## src/rtl/mem_copy_engine_if.sv

```systemverilog
// Memory-side bus of the copy engine: read/write ports of a 1-cycle registered-read dual-port RAM.
interface mem_copy_engine_if #(
  parameter int DATA_W = 64,
  parameter int ADDR_W = 10
);
  logic              rd;
  logic [ADDR_W-1:0] read_adr;
  logic              wr;
  logic [ADDR_W-1:0] write_adr;
  logic [DATA_W-1:0] wdata;
  logic [DATA_W-1:0] rdata;

  modport master (output rd, read_adr, wr, write_adr, wdata, input rdata);
  modport slave  (input rd, read_adr, wr, write_adr, wdata, output rdata);
endinterface

```

## src/rtl/mem_copy_engine.sv

```systemverilog
// Block copy engine: streams len words src->dst one per cycle through a registered-read RAM,
// accumulating an XOR checksum of every word written.
module mem_copy_engine #(
  parameter int DATA_W = 64,
  parameter int ADDR_W = 10
) (
  input  logic                clk,
  input  logic                rst_n,
  input  logic                start,
  input  logic                abort,
  input  logic [ADDR_W-1:0]   src_adr,
  input  logic [ADDR_W-1:0]   dst_adr,
  input  logic [ADDR_W:0]     len,
  output logic                busy,
  output logic                done,
  output logic [ADDR_W:0]     words_done,
  output logic [DATA_W-1:0]   checksum,
  mem_copy_engine_if.master   mem
);

  typedef enum logic [1:0] {IDLE, RUN, DRAIN, DONE} state_t;

  localparam logic [ADDR_W-1:0] ADR_ONE = ADR_ONE_VAL();
  localparam logic [ADDR_W:0]   CNT_ONE = CNT_ONE_VAL();

  function automatic logic [ADDR_W-1:0] ADR_ONE_VAL();
    logic [ADDR_W-1:0] v;
    v = '0;
    v[0] = 1'b1;
    return v;
  endfunction

  function automatic logic [ADDR_W:0] CNT_ONE_VAL();
    logic [ADDR_W:0] v;
    v = '0;
    v[0] = 1'b1;
    return v;
  endfunction

  state_t            state;
  logic              rd_q;
  logic [ADDR_W-1:0] rd_adr;
  logic [ADDR_W:0]   rd_cnt;
  logic [ADDR_W:0]   len_q;
  logic              wr_q;
  logic [ADDR_W-1:0] wr_adr;
  logic [ADDR_W-1:0] wr_ptr;
  logic              rd_fire;

  // Abort must suppress the read in the very cycle it is raised, so the read strobe
  // is the only output that is not purely registered. rd_q is only ever set in RUN.
  assign rd_fire = rd_q & ~abort;

  assign mem.rd        = rd_fire;
  assign mem.read_adr  = rd_adr;
  assign mem.wr        = wr_q;
  assign mem.write_adr = wr_adr;
  assign mem.wdata     = wr_q ? mem.rdata : '0;

  // NOTE: sequential state uses non-blocking (<=) so every register samples pre-edge values.
  always_ff @(posedge clk or negedge rst_n) begin
    if (!rst_n) begin
      state      <= IDLE;
      busy       <= 1'b0;
      done       <= 1'b0;
      rd_q       <= 1'b0;
      rd_adr     <= '0;
      rd_cnt     <= '0;
      len_q      <= '0;
      wr_q       <= 1'b0;
      wr_adr     <= '0;
      wr_ptr     <= '0;
      words_done <= '0;
      checksum   <= '0;
    end else begin
      done <= 1'b0;

      // Write side trails the read side by exactly one cycle.
      wr_q <= rd_fire;
      if (rd_fire) begin
        wr_adr <= wr_ptr;
        wr_ptr <= wr_ptr + ADR_ONE;
      end
      if (wr_q) begin
        words_done <= words_done + CNT_ONE;
        checksum   <= checksum ^ mem.rdata;
      end

      case (state)
        IDLE: begin
          if (start) begin
            rd_adr     <= src_adr;
            wr_ptr     <= dst_adr;
            len_q      <= len;
            words_done <= '0;
            checksum   <= '0;
            if (len == '0) begin
              state <= DONE;
              done  <= 1'b1;
            end else begin
              state  <= RUN;
              busy   <= 1'b1;
              rd_q   <= 1'b1;
              rd_cnt <= CNT_ONE;
            end
          end
        end
        RUN: begin
          if (abort || rd_cnt == len_q) begin
            rd_q  <= 1'b0;
            state <= DRAIN;
          end else begin
            rd_adr <= rd_adr + ADR_ONE;
            rd_cnt <= rd_cnt + CNT_ONE;
          end
        end
        DRAIN: begin
          state <= DONE;
          busy  <= 1'b0;
          done  <= 1'b1;
        end
        DONE: state <= IDLE;
        default: state <= IDLE;
      endcase
    end
  end

endmodule

```

## src/flat_wrapper.sv

```systemverilog
// flat-port wrapper written by rule: the top's interface ports become plain ports
module mem_copy_engine_flat 
#(
  parameter int DATA_W = 64,
  parameter int ADDR_W = 10
)
  (clk, rst_n, start, abort, src_adr, dst_adr, len, busy, done, words_done, checksum, mem_rd, mem_read_adr, mem_wr, mem_write_adr, mem_wdata, mem_rdata);
  mem_copy_engine_if #(.DATA_W(DATA_W), .ADDR_W(ADDR_W)) mem_i ();
  input  logic clk;
  input  logic rst_n;
  input  logic start;
  input  logic abort;
  input  logic [ADDR_W-1:0] src_adr;
  input  logic [ADDR_W-1:0] dst_adr;
  input  logic [ADDR_W:0] len;
  output logic busy;
  output logic done;
  output logic [ADDR_W:0] words_done;
  output logic [DATA_W-1:0] checksum;
  output wire logic [$bits(mem_i.rd)-1:0] mem_rd;
  output wire logic [$bits(mem_i.read_adr)-1:0] mem_read_adr;
  output wire logic [$bits(mem_i.wr)-1:0] mem_wr;
  output wire logic [$bits(mem_i.write_adr)-1:0] mem_write_adr;
  output wire logic [$bits(mem_i.wdata)-1:0] mem_wdata;
  input wire logic [$bits(mem_i.rdata)-1:0] mem_rdata;
  assign mem_rd = mem_i.rd;
  assign mem_read_adr = mem_i.read_adr;
  assign mem_wr = mem_i.wr;
  assign mem_write_adr = mem_i.write_adr;
  assign mem_wdata = mem_i.wdata;
  assign mem_i.rdata = mem_rdata;
  mem_copy_engine #(.DATA_W(DATA_W), .ADDR_W(ADDR_W)) u_core (.clk(clk), .rst_n(rst_n), .start(start), .abort(abort), .src_adr(src_adr), .dst_adr(dst_adr), .len(len), .busy(busy), .done(done), .words_done(words_done), .checksum(checksum), .mem(mem_i));
endmodule
```

## config.mk

```make
export PLATFORM = asap7
export DESIGN_NAME = mem_copy_engine_flat
export DESIGN_NICKNAME = d
export VERILOG_FILES = /design/src/rtl/mem_copy_engine_if.sv /design/src/rtl/mem_copy_engine.sv /design/src/flat_wrapper.sv
export SDC_FILE = /design/constraint.sdc
export NUM_CORES = 1
export LEC_CHECK = 0
export ABC_AREA = 1
export BUFFER_PORTS_ARGS = -buffer_cell BUFx2_ASAP7_75t_R
export CORE_UTILIZATION = 55
export CORNER = TC
export CTS_CLUSTER_DIAMETER = 15
export DETAILED_ROUTE_END_ITERATION = 12
export MAX_ROUTING_LAYER = M5
export PLACE_DENSITY = 0.91
export SYNTH_ARGS = -nofsm -noshare
export SYNTH_HDL_FRONTEND = slang
export SYNTH_SLANG_ARGS = --single-unit
```

## constraint.sdc

```tcl
# times in ps, capacitances in fF
create_clock -name clk -period 660 [get_ports clk]
set_input_delay 99 -clock clk [delete_from_list [all_inputs] [get_ports clk]]
set_output_delay 99 -clock clk [all_outputs]
set_load 10 [all_outputs]
```

==> impl_metrics.toml, run 1 <==
[status]
status = "complete, no violations"

[drt]
m3_length_um = 1180
drtPass1Iterations = 4
drt-total-wl_um = 2480
dr_wl_m4_um = 338
drc = 0
drt-m2-wl_um = 852
avgViaCountPerCell = 6.45
wl_per_cell_um = 1.86
ant_nets = 0
drt_iter0_markers = 155
num_vias = 8592

[placement]
hpwl_um = 1930
port-buffer-count = 261
pre_cts_slack_ps = 237
dpl_cell_area_um2 = 136
dpl.cell_count = 1301
place.gp.congestion = 0.641

[clock_network]
cts_resized = 0
cts.clk_slew.worst_paths_ps = 16
cts_buffer_depth = 2
cts-root-buf = "BUFx4"
cts_made_buffers = 17
cts_setup_buffers = 0
cts_tree = "built"
cts_hold_buf = 0
cts_sinks = 133
ctsHtreeMaxLevel = 4
worstSkewPairLatency_ps = 88

[pwr]
powerDensity_nw_per_um2 = 11800
p_total_mw = 1.66
ir_worst_vdd_v = 0.00336
leakage_nw = 99.0

[sta]
tns_ps = 0
fmax_mhz = 2000
slew_violations = 0
final_hold_viol_count = 0
min_period_ps = 500
worstMarginPinSlew_ps = 268
fin_worst_skew_ps = 9.79
setup_viol = 0
slew_headroom_pct = 16.2
fin_ws_ps = 160
post-route-period-util_pct = 75.8
rsz0062_at_grt = "no"

[yosys]
syn_area_um2 = 111
seq_area_frac_synth_pct = 45.5
yosysUniqueCellTypes = 28
ys_seq_elements = 133
yosysWarningCount = 1
synthCells = 835
syn_avg_cell_area_um2 = 0.133

[global_routing]
grt_max_degree = 105
overflow = 0
gr-max-usage-layer = "M2"
grt_usage_pct = 14.9
gr-usage-m4_pct = 4.05
grt_pass1_vias = 8016
grt_pass1_wl_um = 3930
m3_usage_pct = 22.3
grt_use_m2_pct = 26.3

[setup_path]
critPathSlowestCell = "INVx3"
path_cells = "INVx3 > BUFx3 > AND2x2 > BUFx2"
crit_path_start_kind = "flip-flop"
end_kind = "primary output"
path_class = "flip-flop to primary output"
crit_arrival_ps = 401
cpPeakStageDelay_ps = 88
cpLargestDelayFamily = "buffers and inverters"
cp_max_fo = 104
critPathRequiredTime_ps = 561
worstPathBufferInverterCount = 3

[flow_run]
maxCapViolCount = 0

[layout]
areaGrowthSynthToFinish_pct = 27.7
drive_gt1_share_pct = 34.1
insertedDiodeCount = 0
final_area_um2 = 141
instances_no_fill = 1333
n_fill_cell = 1004
fin_nets = 1315

[floorplan]
top_level_ports = 262
rows = 52
die_area_um2 = 262
core_um2 = 199
die_h_um = 16.2
start_util_pct = 55.8
dieWidth_um = 16.2

[hold_path]
hold_path_class = "input pin to flip-flop"
## worst reg2reg max path: stages, from the launching register on
cell and delay (ps):
DFFASRHQNx1 87, AND3x1 36, INVx2 79, AOI21x1 102, NAND2x1 36, NAND2x1 12
## final timing paths
path / from / to / slack, ps / cells after the start
hold / removal: dst_adr[2] / u_core.wr_ptr[2] / 35 / 2
min in group asynchronous: rst_n / u_core.checksum[13] / 40 / 1
max in group asynchronous: rst_n / u_core.mem.wr / 453 / 2
setup / recovery: u_core.mem.wr / mem_wdata[7] / 160 / 4
setup reg to reg: u_core.state[1] / u_core.rd_cnt[10] / 300 / 5
hold reg to reg: u_core.mem.read_adr[4] / u_core.mem.read_adr[4] / 58 / 1
## through the flow
step	util [%]	hold WS, ps
after floorplan	-	54.7
after global placement	68.5	56.8
final	71.2	35.3
after global routing	71.2	30.5
after CTS	71.2	32.8
after detailed placement	68.5	58.1
## synthesized netlist by cell type
master / n / area share (%)
AOI21x1: 8 / 0.84
INVx2: 2 / 0.11
NOR3x1: 3 / 0.43
XOR2x2: 15 / 2.2
INVx1: 123 / 4.9
BUFx3: 2 / 0.16
DFFASRHQNx1: 133 / 45
BUFx12f: 1 / 0.24
AO21x1: 112 / 8.8
OR2x2: 3 / 0.24
OR4x1: 2 / 0.18
NAND2x2: 11 / 1.4
AND3x1: 82 / 6.5
NAND2x1: 111 / 8.8
BUFx6f: 3 / 0.39
TIEHIx1: 1 / 0.039
NOR2x1: 57 / 4.5
NOR2x2: 2 / 0.26
OA21x2: 3 / 0.28
XNOR2x2: 7 / 1.0
AND2x2: 77 / 6.1
AO32x1: 2 / 0.21
OR3x1: 7 / 0.55
BUFx2: 29 / 1.9
OAI21x1: 28 / 2.9
NAND3x1: 8 / 1.2
XNOR2x1: 2 / 0.32
AO22x1: 1 / 0.12
## layer usage
layer,part of all wire (%),up-vias
M2,34,4536
M7,0,-
M6,0,0
M3,47,680
M4,14,131
M1,-,3245
M5,4.4,0
## where the power goes
group          total [mW]  switching [mW]  internal, mW  leakage [nW]
logic               0.992           0.675         0.317          69.3
clock network       0.248          0.0993         0.149          7.67
registers           0.423          0.0613         0.362          22.0
total                1.66           0.836         0.828          99.0
## cells in the final DEF (no fill, tap or decap), drive strengths merged
master / count
AND3: 82
OR3: 7
DFFASRHQN: 133
INV: 133
NOR3: 3
TIEHI: 133
OAI21: 28
BUF: 289
AO21: 112
NOR2: 59
AOI21: 8
XNOR2: 9
XOR2: 15
AND2: 77
NAND2: 122
AO32: 2
AO22: 1
OR2: 3
OA21: 3
NAND3: 8
OR4: 2
## registers in the layout, summed over array words and instances, names as in the netlist, 2 cells and up
name / cells
u_core.checksum: 64
u_core.len_q: 11
u_core.mem.read_adr: 10
u_core.mem.write_adr: 10
u_core.rd_cnt: 11
u_core.state: 2
u_core.words_done: 11
u_core.wr_ptr: 10
## cell type report
cell class / instances / area, µm² / area share (%)
clock buffer: 24 / 4.61 / 3.26
sequential: 133 / 50.4 / 35.6
multi-input combinational: 541 / 51.9 / 36.7
timing repair buffer: 265 / 19.5 / 13.8
clock inverter: 8 / 0.729 / 0.515
tie: 133 / 5.82 / 4.11
tap: 104 / 3.03 / 2.14
inverter: 125 / 5.54 / 3.92
## logic make-up (layout without fill, tap and decap cells)
family | after synthesis | in the layout | synth area share, %
AOI/OAI and AO/OA | 154 | 154 | 13.2
xor gates and xnor gates | 24 | 24 | 3.50
buffers and inverters | 160 | 422 | 7.66
DFF | 133 | 133 | 45.5
other | 1 | 133 | 0.0395
and+or+nand+nor | 363 | 363 | 30.1
Power figures use the tool's default switching activity.
==> inputs of run 2 (changes only) <==
--- a/config.mk
+++ b/config.mk
@@ -7,12 +7,12 @@
 export LEC_CHECK = 0
 export ABC_AREA = 1
 export BUFFER_PORTS_ARGS = -buffer_cell BUFx2_ASAP7_75t_R
-export CORE_UTILIZATION = 55
+export CORE_UTILIZATION = 48
 export CORNER = TC
 export CTS_CLUSTER_DIAMETER = 15
 export DETAILED_ROUTE_END_ITERATION = 12
 export MAX_ROUTING_LAYER = M5
-export PLACE_DENSITY = 0.91
+export PLACE_DENSITY = 0.85
 export SYNTH_ARGS = -nofsm -noshare
 export SYNTH_HDL_FRONTEND = slang
 export SYNTH_SLANG_ARGS = --single-unit
==> constraint.sdc (replaced) <==
# times in ps, capacitances in fF
create_clock -name clk -period 410 [get_ports clk]
set_input_delay 61.5 -clock clk [delete_from_list [all_inputs] [get_ports clk]]
set_output_delay 61.5 -clock clk [all_outputs]
set_load 10 [all_outputs]
==> run 2 against run 1 <==
Compared with the run above: core utilization fell by 7.4 points; register-to-register slack lost 230 ps; critical path depth is the same; clock-buffer cell count fell by 3; setup slack lost 130 ps; die area rose by 13%; clock skew shrank 3.0 ps.
==> impl_metrics.toml, run 2 (synthesis gave the netlist of run 1 again) <==
[setup_path]
crit_path_start_kind = "flip-flop"
worstPathBufferInverterCount = 3
r2r_cells = 7
timing.rr.end = "u_core.rd_cnt[9]"
timing.rr.start = "u_core.rd_cnt[0]"
crit_end = "mem_wdata[25]"
cpLargestDelayFamily = "buffers and inverters"
cp_num_cells = 4
end_kind = "primary output"
critPathSlowestCell = "DFFASRHQNx1"
path_cells = "INVx3 > BUFx10 > AND2x2 > BUFx2"
path_class = "flip-flop to primary output"
crit_arrival_ps = 322
rrSetupSlack_ps = 65
critical_path.startpoint = "u_core.mem.wr"
critPathRequiredTime_ps = 349
cpPeakStageDelay_ps = 80
cp_max_fo = 66

[sta]
holdWs_ps = 3.07
setup_viol = 0
final_hold_viol_count = 0
post-route-period-util_pct = 93.6
fmax_mhz = 2610
fin_worst_skew_ps = 6.76
rsz0062_at_grt = "no"
slew_violations = 0
worstMarginPinSlew_ps = 228
slew_headroom_pct = 28.7
tns_ps = 0
min_period_ps = 384

[clock_network]
ctsHtreeMaxLevel = 4
cts_sinks = 133
cts_resized = 0
worstSkewPairLatency_ps = 84
cts.clk_slew.worst_paths_ps = 15
cts_made_buffers = 17
cts_tree = "built"
cts-root-buf = "BUFx4"
cts_buffer_depth = 2

[pwr]
powerDensity_nw_per_um2 = 18600
p_total_mw = 2.67
leakage_nw = 101
ir_worst_vdd_v = 0.00704

[global_routing]
grt_pass1_wl_um = 4040
grt_usage_pct = 13.6
overflow = 0
grt_max_degree = 74
grt_pass1_vias = 7891

[placement]
port-buffer-count = 261
dpl_cell_area_um2 = 137
place.gp.congestion = 0.600
dpl.cell_count = 1313
hpwl_um = 2000

[layout]
n_fill_cell = 1191
areaGrowthSynthToFinish_pct = 29.3
drive_gt1_share_pct = 35.3
regMostFlops = "u_core.checksum"
fin_nets = 1339
largest_reg_flops = 64
seqCellArea_um2 = 50.4
insertedDiodeCount = 0
multi_input_area_um2 = 51.9
layout_commonest_cell = "BUFx2"
final_area_um2 = 143
instances_no_fill = 1361
final_cell_mix = "BUFx2 (278), DFFASRHQNx1 (133), TIEHIx1 (133)"

[drt]
ant_nets = 0
avgViaCountPerCell = 6.33
drt_iter0_markers = 164
drtPass1Iterations = 4
num_vias = 8614
drt-total-wl_um = 2550
wl_per_cell_um = 1.87
drc = 0

[floorplan]
core_um2 = 225
dieWidth_um = 17.2
die_h_um = 17.2
start_util_pct = 49.4
die_area_um2 = 296
top_level_ports = 262
rows = 55

[flow_run]
maxCapViolCount = 0

[status]
status = "complete, no violations"

[hold_path]
hold_path_class = "input pin to asynchronous set/reset pin"
run 2: changes by cell type in the layout (fill, tap and decap cells not counted), sizes merged:
cell  previous run  this run
BUF            289       310
INV            133       134
run 2: cell type report:
class	instances	area share [%]
tie	133	4.06
inverter	125	3.87
clock buffer	21	2.86
clock inverter	9	0.600
tap	110	2.24
timing repair buffer	289	15.0
sequential	133	35.2
multi-input combinational	541	36.2
run 2: how the worst min path moves through the flow:
stage	startpoint	slack (ps)	end
global placement	u_core.mem.read_adr[4]	57	u_core.mem.read_adr[4]
finish	rst_n	3	u_core.checksum[19]
detailed placement	u_core.mem.read_adr[4]	57	u_core.mem.read_adr[4]
CTS	len[7]	0.1	u_core.len_q[7]
global route	len[9]	0.6	u_core.len_q[9]
floorplan	rst_n	40	u_core.busy
run 2: metal layers:
layer	share of wire, %	track usage [%]	wire, µm	vias up
M7	0	-	0	-
M2	38	25.5	975	4599
M6	0	-	0	0
M4	12	3.23	302	118
M3	46	19.6	1180	607
M5	3.8	3.03	97	0
M1	-	-	-	3290
run 2: where the power goes:
| group | switching [mW] | internal [mW] | total, mW |
|---|---|---|---|
| sequential | 0.0995 | 0.583 | 0.682 |
| combinational | 1.09 | 0.516 | 1.61 |
| clock | 0.162 | 0.217 | 0.378 |
| total | 1.35 | 1.32 | 2.67 |
run 2: through the flow:
step | setup slack [ps] | util [%]
after floorplan | 112 | -
final | 26.2 | 63.8
after CTS | 40.1 | 63.8
after global routing | 14.0 | 63.8
after global placement | 68.2 | 61.0
after detailed placement | 63.9 | 61.0
run 2: repair_timing:
item | CTS | global route
setup buffers | 0 | 0
hold buffers | 16 | 2
endpoints found under the hold margin | 16 | 2
